## src/rtl/panel_pkg.sv

```systemverilog
// rtl/panel_pkg.sv - shared constants, address/pixel field positions and FSM states
// for the LED panel frame loader.
package panel_pkg;

  localparam int PANEL_COLS = 96;
  localparam int PANEL_ROWS = 32;

  localparam int BUF_BIT    = 13;
  localparam int COL7_BIT   = 12;
  localparam int ROW4_BIT   = 11;
  localparam int ROW_LO_MSB = 10;
  localparam int ROW_LO_LSB = 7;
  localparam int COL_LO_MSB = 6;
  localparam int COL_LO_LSB = 0;

  localparam int PIX_R_MSB = 11;
  localparam int PIX_R_LSB = 8;
  localparam int PIX_G_MSB = 7;
  localparam int PIX_G_LSB = 4;
  localparam int PIX_B_MSB = 3;
  localparam int PIX_B_LSB = 0;

  typedef enum logic [1:0] {
    IDLE = 2'd0,
    LOAD = 2'd1,
    SWAP = 2'd2
  } state_t;

  // The driver's bank layout splits col[7] and row[4] above the low row/col fields.
  function automatic logic [13:0] make_addr(input logic bsel, input logic [4:0] row,
                                            input logic [7:0] col);
    logic [13:0] a;
    a = '0;
    a[BUF_BIT]                 = bsel;
    a[COL7_BIT]                = col[7];
    a[ROW4_BIT]                = row[4];
    a[ROW_LO_MSB:ROW_LO_LSB]   = row[3:0];
    a[COL_LO_MSB:COL_LO_LSB]   = col[6:0];
    return a;
  endfunction

endpackage

```

## src/rtl/byte_pixel_packer.sv

```systemverilog
// rtl/byte_pixel_packer.sv - 3-byte to 2-pixel RGB444 gearbox.
// sync_reset together with accept treats the current byte as phase 0.
module byte_pixel_packer
  import panel_pkg::*;
(
  input  logic        clk,
  input  logic        sync_reset,
  input  logic        accept,
  input  logic [7:0]  data,
  output logic [11:0] pixel,
  output logic        pixel_valid
);

  logic [1:0] phase_q;
  logic [7:0] b0_q;
  logic [3:0] nib_q;

  always_comb begin
    pixel       = '0;
    pixel_valid = accept && !sync_reset && (phase_q != 2'd0);
    if (phase_q == 2'd1) begin
      pixel[PIX_R_MSB:PIX_R_LSB] = b0_q[7:4];
      pixel[PIX_G_MSB:PIX_G_LSB] = b0_q[3:0];
      pixel[PIX_B_MSB:PIX_B_LSB] = data[7:4];
    end else begin
      pixel[PIX_R_MSB:PIX_R_LSB] = nib_q;
      pixel[PIX_G_MSB:PIX_G_LSB] = data[7:4];
      pixel[PIX_B_MSB:PIX_B_LSB] = data[3:0];
    end
  end

  always_ff @(posedge clk) begin
    if (sync_reset) begin
      phase_q <= accept ? 2'd1 : 2'd0;
      if (accept) b0_q <= data;
    end else if (accept) begin
      case (phase_q)
        2'd0: begin
          b0_q    <= data;
          phase_q <= 2'd1;
        end
        2'd1: begin
          nib_q   <= data[3:0];
          phase_q <= 2'd2;
        end
        default: phase_q <= 2'd0;
      endcase
    end
  end

endmodule

```

## src/rtl/frame_loader.sv

```systemverilog
// rtl/frame_loader.sv - unpacks a host byte stream into RGB444 pixels, writes them
// into the panel driver's back framebuffer and hands off the buffer at end of frame.
module frame_loader
  import panel_pkg::*;
#(
  parameter int COLS = PANEL_COLS,
  parameter int ROWS = PANEL_ROWS
) (
  input  logic        clk,
  input  logic        rst_n,
  input  logic        in_valid,
  output logic        in_ready,
  input  logic [7:0]  in_data,
  input  logic        in_sof,
  output logic        wr,
  output logic [13:0] wr_addr,
  output logic [11:0] wr_data,
  output logic        buffer_select,
  input  logic        buffer_current,
  output logic        frame_done,
  output logic        busy
);

  localparam logic [7:0] COL_LAST = 8'(COLS - 1);
  localparam logic [4:0] ROW_LAST = 5'(ROWS - 1);

  state_t      state_q, state_d;
  logic        back_q;
  logic        swap_first_q;
  logic [4:0]  row_q;
  logic [7:0]  col_q;

  logic        hs, sof_hs, frame_byte;
  logic        pk_accept, pk_sync;
  logic [11:0] pixel;
  logic        pix_valid;
  logic        last_pix;

  assign hs         = in_valid && in_ready;
  assign sof_hs     = hs && in_sof;
  assign frame_byte = hs && ((state_q == LOAD) || in_sof);
  assign pk_accept  = rst_n && frame_byte;
  assign pk_sync    = !rst_n || sof_hs;
  assign last_pix   = pix_valid && (row_q == ROW_LAST) && (col_q == COL_LAST);

  byte_pixel_packer u_packer (
    .clk         (clk),
    .sync_reset  (pk_sync),
    .accept      (pk_accept),
    .data        (in_data),
    .pixel       (pixel),
    .pixel_valid (pix_valid)
  );

  always_ff @(posedge clk) begin
    if (!rst_n) state_q <= IDLE;
    else        state_q <= state_d;
  end

  // The first SWAP cycle only publishes the new buffer; the compare starts one cycle later.
  always_comb begin
    state_d    = state_q;
    in_ready   = 1'b1;
    busy       = 1'b0;
    frame_done = 1'b0;
    case (state_q)
      IDLE: begin
        if (sof_hs) state_d = LOAD;
      end
      LOAD: begin
        busy = 1'b1;
        if (last_pix) state_d = SWAP;
      end
      SWAP: begin
        in_ready = 1'b0;
        busy     = 1'b1;
        if (!swap_first_q && (buffer_current == buffer_select)) begin
          frame_done = 1'b1;
          state_d    = IDLE;
        end
      end
      default: state_d = IDLE;
    endcase
  end

  always_ff @(posedge clk) begin
    if (!rst_n) begin
      wr            <= 1'b0;
      wr_addr       <= '0;
      wr_data       <= '0;
      buffer_select <= 1'b0;
      back_q        <= 1'b0;
      swap_first_q  <= 1'b0;
      row_q         <= '0;
      col_q         <= '0;
    end else begin
      wr <= pix_valid;
      if (pix_valid) begin
        wr_addr <= make_addr(back_q, row_q, col_q);
        wr_data <= pixel;
      end

      if (sof_hs) begin
        row_q <= '0;
        col_q <= '0;
        if (state_q == IDLE) back_q <= ~buffer_select;
      end else if (pix_valid) begin
        if (col_q == COL_LAST) begin
          col_q <= '0;
          row_q <= row_q + 5'd1;
        end else begin
          col_q <= col_q + 8'd1;
        end
      end

      swap_first_q <= (state_q == LOAD) && (state_d == SWAP);
      if ((state_q == SWAP) && swap_first_q) buffer_select <= back_q;
    end
  end

endmodule

```

## config.mk

```make
export PLATFORM = ihp-sg13g2
export DESIGN_NAME = frame_loader
export DESIGN_NICKNAME = d
export VERILOG_FILES = /design/src/rtl/panel_pkg.sv /design/src/rtl/byte_pixel_packer.sv /design/src/rtl/frame_loader.sv
export SDC_FILE = /design/constraint.sdc
export NUM_CORES = 1
export LEC_CHECK = 0
export ABC_AREA = 1
export BUFFER_PORTS_ARGS = -buffer_cell sg13g2_buf_2
export CAP_MARGIN = 20
export CORE_MARGIN = 22
export CORE_UTILIZATION = 35
export CTS_CLUSTER_DIAMETER = 120
export DETAILED_ROUTE_END_ITERATION = 10
export GPL_TIMING_DRIVEN = 0
export MAX_ROUTING_LAYER = Metal4
export SLEW_MARGIN = 30
export SYNTH_ARGS = -nofsm -noshare
export SYNTH_HDL_FRONTEND = slang
export SYNTH_SLANG_ARGS = --single-unit
```

## constraint.sdc

```tcl
create_clock -name clk -period 2.25 [get_ports clk]
set_input_delay 0.225 -clock clk [delete_from_list [all_inputs] [get_ports clk]]
set_output_delay 0.225 -clock clk [all_outputs]
set_load 0.005 [all_outputs]
```

==> metrics, run 1 <==
detailed-route DRC error count 0; cell taking the most area after synthesis dfrbpq_1; Clock H-tree levels 4; final core occ 45.1%; CTS buffer count 17; Final HPWL DP 7410 um; port buffer count 42; number of clock sinks 59; Vias/cell 5.10; R2R Path End wr_data[4]$_SDFFE_PN0P_; fmax 604 MHz; PwrDens 398 mW/mm^2; Yosys reg bits 59; setup TNS 0 ps; CTS hold repair buffers 0; crit path launch type register; final hold viol count 0; # diodes 0; Detail Route Antenna Nets 0; Simple-Gate Fraction of Synth Area 15.8%; Least-Margin Pin Slew 339 ps; most frequent cells in the layout dfrbpq_1 (59), tiehi (59), a21oi_1 (47); CP Class register to register; main area contributors after synthesis dfrbpq_1 (58%), a21oi_1 (8.6%), o21ai_1 (7.7%), nand2_1 (5.0%), nor2_1 (4.4%); largest family of logic cells by synthesized area compound AO/OA/AOI/OAI gates; largest net degree at the start of global routing 17; total global routing overflow 0; unrepaired setup endpoints after global routing false; Mapped Cells 303; crit-path max FO 8; share of layout cells above drive strength 1 18.3%; CP max stage delay 230 ps; fin crit share 73.6%; Routed Metal2 length 5070 um; routability congestion estimate 0.620; crit path DAT 1860 ps; detailed-route wire length 9440 um; R2R Path Start state_q[0]$_SDFF_PN0_; fillcell total 858; full die area 0.0265 mm^2; post-cts repair resize count 0; DR vias 2232; xor and xnor area share after synthesis 1.47%; outcome complete, but fails checks; sequential share of the synthesized area 58.5%; Critical Path RT 2460 ps; Metal3 wire length 4270 um; VDD IR-drop max 6.37 mV; total core area 0.0139 mm^2; cell area after synthesis 0.00494 mm^2; initial core utilization 35.6%; Slowest-stage cell, CP buf_1; Cell Chain, Critical Path nor2_2 > nor2b_1 > nand3_1 > nor2_2 > buf_8 > buf_1 > buf_8 > buf_1 > o21ai_1 > a21oi_1; number of global-route vias before repair 2378; failing checks fanout limit; Area Growth Syn to Fin 26.6%; Max Slew Vio Count 0; Reg clk slew, reported paths 30 ps; initial DRC count 80; compound-gate portion of the synthesized area 16.3%; r2r setup slk 590 ps; drt first pass iters 4; CP startpoint state_q[0]$_SDFF_PN0_; CTS tree done; overall routing resource usage 7.23%; Taps Inserted 0; # Max-Cap Violations 0; Die Span X 163 um; worst skew pair latency 330 ps; first-pass GRT wire length 14900 um; max-fanout violation count 1; Setup Fix Bufs, Post-CTS 0; # setup viols final 0; worst-case clock buffer depth 2; normalized max-slew margin 86.5%; Metal4 WL 100 um; Setup crit end wr_data[4]$_SDFFE_PN0P_; Pleak 505 nW; multiplexer share of the synthesized area 0%; die height 163 um; post-synthesis cell type count 18; FP Rows 31; synth warn 1; area of the multi-input gates 0.00166 mm^2; Routed WL per cell 21.5 um; antenna violations before repair 0; cells on worst reg2reg path 10; # IOs 44; Final Critical Period 1660 ps; post-synth top area share 58.5%; endpoint class of the critical path register; worst min path class input pin to register; Synth Area per Inst 16.3 um^2; Total Nets Final 448; Seq. cell area 0.00289 mm^2; clock skew 4.40 ps; hold slack final 82.6 ps; Clk Tree Root Cell buf_4
==> worst max-delay path, delay by kind of cell, from the launching register on <==
| kind | cells | cell delay [ps] |
|---|---|---|
| AO/OA/AOI/OAI | 2 | 170 |
| buffers and inverters | 4 | 680 |
| flip-flops | 1 | 220 |
| AND/OR/NAND/NOR | 4 | 450 |
==> power breakdown <==
group / internal (mW) / total [mW] / switching (mW)
logic: 0.0502 / 0.132 / 0.0822
registers: 1.50 / 1.52 / 0.0178
clock network: 0.541 / 0.840 / 0.298
total: 2.09 / 2.49 / 0.398
==> Yosys cell counts <==
cell,count
buf_8,4
buf_2,4
dfrbpq_1,59
nor2b_1,6
a21oi_1,47
tiehi,1
inv_1,35
nor2_1,30
buf_1,5
nand2_2,6
nand3_1,10
o21ai_1,42
xor2_1,1
xnor2_1,4
nand2_1,34
inv_2,4
nor3_1,8
nor2_2,3
==> flip-flops by register name, summed over array words and instances (netlist names) <==
signal	flops
u_packer.b0_q	8
wr	1
u_packer.nib_q	4
wr_addr	14
u_packer.phase_q	2
col_q	8
wr_data	12
row_q	5
back_q	1
state_q	2
buffer_select	1
swap_first_q	1
==> per-layer routing <==
| metal | GRT usage, % | part of all wire [%] | vias up |
|---|---|---|---|
| Metal1 | - | - | 1242 |
| Metal4 | 0 | 1.1 | 0 |
| Metal3 | 8.39 | 45 | 29 |
| Metal2 | 12.9 | 54 | 961 |
| Metal5 | - | 0 | - |
==> how the worst min path moves through the flow <==
stage | startpoint | depth (start not counted) | end
after CTS | rst_n | 3 | wr_addr[12]$_SDFFE_PN0P_
after floorplan | row_q[4]$_SDFFE_PP0P_ | 2 | swap_first_q$_SDFF_PN0_
after global routing | rst_n | 3 | wr_addr[9]$_SDFFE_PN0P_
final | rst_n | 3 | wr_addr[12]$_SDFFE_PN0P_
after detailed placement | u_packer.nib_q[0]$_DFFE_PP_ | 2 | u_packer.nib_q[0]$_DFFE_PP_
after global placement | u_packer.nib_q[1]$_DFFE_PP_ | 2 | u_packer.nib_q[1]$_DFFE_PP_
==> cell families after synthesis <==
kind of cell,count (synthesis)
AND/OR/NAND/NOR,97
AO/OA/AOI/OAI,89
flip-flops,59
buffers and inverters,52
XOR/XNOR,5
other,1
==> stage by stage <==
stage / total power, mW / setup WS [ps] / area (um^2) / std cells
floorplan: 1.61 / 1220 / 5370 / 361
CTS: 2.51 / 595 / 6260 / 438
detailed placement: 1.66 / 428 / 5840 / 416
global route: 2.58 / 443 / 6260 / 438
finish: 2.49 / 595 / 6260 / 438
global placement: 1.65 / 962 / 5750 / 403
==> final cells by class <==
class / instances / area share (%)
flip-flops and latches: 59 / 46.2
plain buffers: 13 / 2.67
multi-input cells: 191 / 26.5
repair buffers: 55 / 7.59
clock inverters: 5 / 0.435
clock buffers: 17 / 6.26
inverters: 39 / 3.51
tie cells: 59 / 6.84
Power figures use the tool's default switching activity.
==> run 2: changes to the inputs <==
==> constraint.sdc (replaced) <==
create_clock -name clk -period 1.5 [get_ports clk]
set_input_delay 0.15 -clock clk [delete_from_list [all_inputs] [get_ports clk]]
set_output_delay 0.15 -clock clk [all_outputs]
set_load 0.005 [all_outputs]
==> run 2 against run 1 <==
- non-clock buffer count increased by 3
- largest power group unchanged
- combinational power increased by 52%
- critical path depth increased by 1
- sequential power increased by 50%
- utilization increased by 0.30 points
- sequential share of layout area decreased by 0.31 points
- the run still ends with fanout limit unresolved
- global-route usage unchanged
- critical endpoint unchanged
- fmax increased by 22%
==> metrics, run 2 (synthesis results as in run 1) <==
detailed-route wire length 9440 um; unrepaired setup endpoints after global routing false; Routed WL per cell 21.4 um; max reg flops 14; fmax 738 MHz; VDD IR-drop max 9.54 mV; clock skew 4.25 ps; DR vias 2234; R2R Path Start state_q[0]$_SDFF_PN0_; hold slack final 17.3 ps; worst min path class input pin to register; Cell Chain, Critical Path inv_2 > nand2_2 > nand3_1 > nand2_1 > nor2_2 > buf_8 > buf_2 > buf_8 > buf_2 > o21ai_1 > a21oi_1; fin crit share 90.4%; crit path launch type register; Detail Route Antenna Nets 0; Cell Int Power 3.14 mW; Slowest-stage cell, CP dfrbpq_1; clock network power share 33.7%; full die area 0.0265 mm^2; Least-Margin Pin Slew 334 ps; Routed Metal2 length 5090 um; number of clock sinks 59; fillcell total 855; CP startpoint state_q[0]$_SDFF_PN0_; cells on worst reg2reg path 11; max-fanout violation count 1; setup ws final 145 ps; Reg clk slew, reported paths 30 ps; port buffer count 42; Critical Path RT 1710 ps; antenna violations before repair 0; number of global-route vias before repair 2388; Final HPWL DP 7410 um; endpoint class of the critical path register; sw frac 16.0%; share of layout cells above drive strength 1 19.5%; Seq. cell area 0.00289 mm^2; # IOs 44; Setup Slack @ Placement -247 ps; Clock H-tree levels 4; Comb pwr share 5.4%; sequential share of power 60.9%; Taps Inserted 0; CTS buffer count 17; Clk Tree Root Cell buf_4; routability congestion estimate 0.620; # diodes 0; Die Span X 163 um; most frequent cells in the layout dfrbpq_1 (59), tiehi (59), buf_2 (52); worst skew pair latency 330 ps; initial core utilization 35.6%; overall routing resource usage 7.23%; FP Rows 31; Setup crit end wr_data[4]$_SDFFE_PN0P_; # setup viols final 0; Vias/cell 5.07; Metal4 WL 99 um; area of the multi-input gates 0.00166 mm^2; Largest Register wr_addr; total global routing overflow 0; first-pass GRT wire length 14900 um; net switching power 0.596 mW; Area Growth Syn to Fin 27.4%; Pleak 504 nW; outcome complete, but fails checks; worst-case clock buffer depth 2; # Max-Cap Violations 0; CP Class register to register; setup TNS 0 ps; R2R Path End wr_data[4]$_SDFFE_PN0P_; total core area 0.0139 mm^2; Max Slew Vio Count 0; largest net degree at the start of global routing 17; CP max stage delay 200 ps; Total Nets Final 451; final hold viol count 0; crit path DAT 1560 ps; Final Critical Period 1360 ps; die height 163 um; r2r setup slk 140 ps; Metal3 wire length 4250 um; biggest registers after layout wr_addr: 14 flops, wr_data: 12 flops; CTS tree done; initial DRC count 79; PwrDens 593 mW/mm^2; normalized max-slew margin 86.7%; crit-path max FO 8; drt first pass iters 4; detailed-route DRC error count 0; failing checks fanout limit
run 2: metrics by stage:
step / utilization (%) / instances / power (mW) / instance area [um^2]
finish: 45.4 / 441 / 3.73 / 6300
global route: 45.4 / 441 / 3.87 / 6300
CTS: 45.3 / 440 / 3.76 / 6290
detailed placement: 42.0 / 416 / 2.49 / 5840
global placement: 41.4 / 403 / 2.48 / 5750
floorplan: - / 361 / 2.42 / 5370
run 2: worst max-delay path: cells and delay by family, from the launching register on:
kind                   cells  cell delay [ps]
AOI/OAI and AO/OA          2              150
buffers and inverters      5              520
and+or+nand+nor            4              330
DFF                        1              200
run 2: worst min path at each step:
stage                           startpoint                           to  slack (ps)  depth (start not counted)
2_1_floorplan        row_q[4]$_SDFFE_PP0P_      swap_first_q$_SDFF_PN0_         270                          2
3_3_place_gp   u_packer.nib_q[1]$_DFFE_PP_  u_packer.nib_q[1]$_DFFE_PP_         280                          2
6_report                        in_data[7]   u_packer.b0_q[7]$_DFFE_PP_          20                          3
4_1_cts                         in_data[5]   u_packer.b0_q[5]$_DFFE_PP_           3                          3
3_5_place_dp   u_packer.nib_q[0]$_DFFE_PP_  u_packer.nib_q[0]$_DFFE_PP_         280                          2
5_1_grt                         in_data[7]   u_packer.b0_q[7]$_DFFE_PP_           2                          3
run 2: routing by layer:
layer | vias up | track usage (%) | share of wire [%]
Metal3 | 24 | 8.41 | 45
Metal1 | 1249 | - | -
Metal5 | - | - | 0
Metal4 | 0 | 0 | 1.0
Metal2 | 961 | 12.9 | 54
run 2: repair_timing:
action | in CTS | in global routing
hold buffers | 1 | 0
gates resized for setup | 3 | 3
setup endpoints to repair | 23 | 19
setup buffers | 1 | 1
endpoints found under the hold margin | 2 | 0
pin swaps | 1 | 0
run 2: cell type report:
| cell class | instances | share of cell area (%) |
|---|---|---|
| Clock inverter | 5 | 0.432 |
| Clock buffer | 17 | 6.22 |
| Buffer | 13 | 2.65 |
| Inverter | 39 | 3.48 |
| Tie cell | 59 | 6.80 |
| Timing Repair Buffer | 58 | 8.21 |
| Sequential cell | 59 | 45.9 |
| Multi-Input combinational cell | 191 | 26.3 |
run 2: power groups by stage:
stage                     Clock (mW)  Combinational [mW]  Sequential [mW]
final                           1.26               0.201             2.28
after global routing            1.36               0.231             2.28
after floorplan                    0               0.129             2.29
after CTS                       1.29               0.201             2.28
after global placement             0               0.188             2.29
after detailed placement           0               0.198             2.30
==> run 3: changes to the inputs <==
==> constraint.sdc (replaced) <==
create_clock -name clk -period 1.5 [get_ports clk]
set_input_delay 0.075 -clock clk [delete_from_list [all_inputs] [get_ports clk]]
set_output_delay 0.075 -clock clk [all_outputs]
set_load 0.005 [all_outputs]
==> run 3 against run 2 <==
- the run still ends with fanout limit unresolved
- non-clock buffer count increased by 8
- worst setup slack about the same
- critical path depth unchanged
- sequential share of layout area decreased by 0.93 points
- wire length increased by 1.7%
- register-to-register slack about the same
- total power increased by 0.35%
- sequential cell count unchanged
- fmax about the same
- clock power about the same
- first-iteration DRC count decreased by 15%
- utilization increased by 0.94 points
- largest power group unchanged
==> metrics, run 3 (synthesis results as in run 1) <==
Largest Register wr_addr; Least-Margin Pin Slew 354 ps; largest net degree at the start of global routing 17; # diodes 0; port buffer count 42; most frequent cells in the layout dfrbpq_1 (59), tiehi (59), buf_2 (52); Pleak 499 nW; worst-case clock buffer depth 2; Reg clk slew, reported paths 30 ps; total global routing overflow 0; cells on worst reg2reg path 11; initial DRC count 67; final core occ 46.3%; total core area 0.0139 mm^2; Final Critical Period 1360 ps; Seq. cell area 0.00289 mm^2; Setup Slack @ Placement -172 ps; routability congestion estimate 0.620; Die Span X 163 um; DR vias 2295; Max Slew Vio Count 0; R2R Path End wr_addr[3]$_SDFFE_PN0P_; Cell Area, Placed 0.00584 mm^2; post-route cell area 0.00643 mm^2; overall routing resource usage 7.32%; detailed-route wire length 9610 um; endpoint class of the critical path register; number of global-route vias before repair 2418; Area Growth Syn to Fin 30.1%; # setup viols final 0; first-pass GRT wire length 15100 um; Total Nets Final 459; number of clock sinks 59; biggest registers after layout wr_addr: 14 flops, wr_data: 12 flops; max reg flops 14; crit path DAT 1560 ps; crit-path max FO 8; fin crit share 90.4%; CTS tree done; r2r setup slk 140 ps; Final HPWL DP 7410 um; unrepaired setup endpoints after global routing false; Detail Route Antenna Nets 0; FP Rows 31; final hold viol count 0; fillcell total 843; detailed-route DRC error count 0; fmax 738 MHz; crit path launch type register; area of the multi-input gates 0.00166 mm^2; die height 163 um; Vias/cell 5.11; Taps Inserted 0; outcome complete, but fails checks; worst min path class input pin to register; R2R Path Start state_q[0]$_SDFF_PN0_; worst skew pair latency 330 ps; Clk Tree Root Cell buf_4; share of layout cells above drive strength 1 19.2%; CTS buffer count 17; Routed WL per cell 21.4 um; antenna violations before repair 0; clock skew 3.49 ps; Clock H-tree levels 4; drt first pass iters 4; Hold EP state_q[1]$_SDFF_PN0_; hold path cells 4; failing checks fanout limit; Worst Hold Launch buffer_current; full die area 0.0265 mm^2; Critical Path RT 1700 ps; # Max-Cap Violations 0; PwrDens 583 mW/mm^2; max-fanout violation count 1; initial core utilization 35.6%; normalized max-slew margin 85.9%; VDD IR-drop max 9.54 mV; setup ws final 145 ps; CP Class register to register; # IOs 44
run 3: worst max-delay path by stage:
stage	slack, ps	start	to
after floorplan	500	state_q[0]$_SDFF_PN0_	col_q[0]$_SDFFE_PP0P_
after detailed placement	-170	rst_n	wr_data[6]$_SDFFE_PN0P_
after CTS	50	state_q[0]$_SDFF_PN0_	wr_addr[6]$_SDFFE_PN0P_
after global placement	300	state_q[0]$_SDFF_PN0_	row_q[0]$_SDFFE_PP0P_
after global routing	30	state_q[0]$_SDFF_PN0_	wr_addr[8]$_SDFFE_PN0P_
final	140	state_q[0]$_SDFF_PN0_	wr_addr[3]$_SDFFE_PN0P_
run 3: repair_timing:
item / CTS / global route
pin swaps: 1 / 0
cloned: 0 / 0
hold buffers: 9 / 0
endpoints found under the setup margin: 23 / 19
resized for setup: 3 / 3
setup buffers: 1 / 1
hold endpoints to repair: 17 / 0
run 3: metrics by stage:
stage / power (mW) / instances / hold WS [ps] / setup TNS [ps]
global placement: 2.48 / 403 / 276 / 0
CTS: 3.78 / 448 / 23.6 / 0
detailed placement: 2.49 / 416 / 269 / -3300
finish: 3.75 / 449 / 42.8 / 0
floorplan: 2.42 / 361 / 197 / 0
global route: 3.89 / 449 / 38.1 / 0
run 3: area by class of cell:
class | instances | share of cell area, %
timing repair buffer | 66 | 10.1
clock inverter | 5 | 0.423
buffer | 13 | 2.60
sequential | 59 | 44.9
clock buffer | 17 | 6.09
tie | 59 | 6.66
multi-input combinational | 191 | 25.8
inverter | 39 | 3.41
run 3: power breakdown:
part	switching, mW	internal, mW	total, mW
clock	0.445	0.812	1.26
sequential	0.0271	2.25	2.28
combinational	0.125	0.0890	0.214
run 3: critical path, stage by stage, from the launching register on:
cell and delay (ps):
dfrbpq_1 200, inv_2 40, nand2_2 80, nand3_1 70
nand2_1 100, nor2_2 90, buf_8 90, buf_2 150
buf_8 110, buf_2 130, o21ai_1 80, a21oi_1 80
run 3: per-layer routing:
metal	vias to the layer above	wire [um]	track usage, %
Metal1	1266	-	-
Metal2	996	5140	13.2
Metal3	33	4300	8.44
Metal4	0	166	0
Metal5	-	0	-
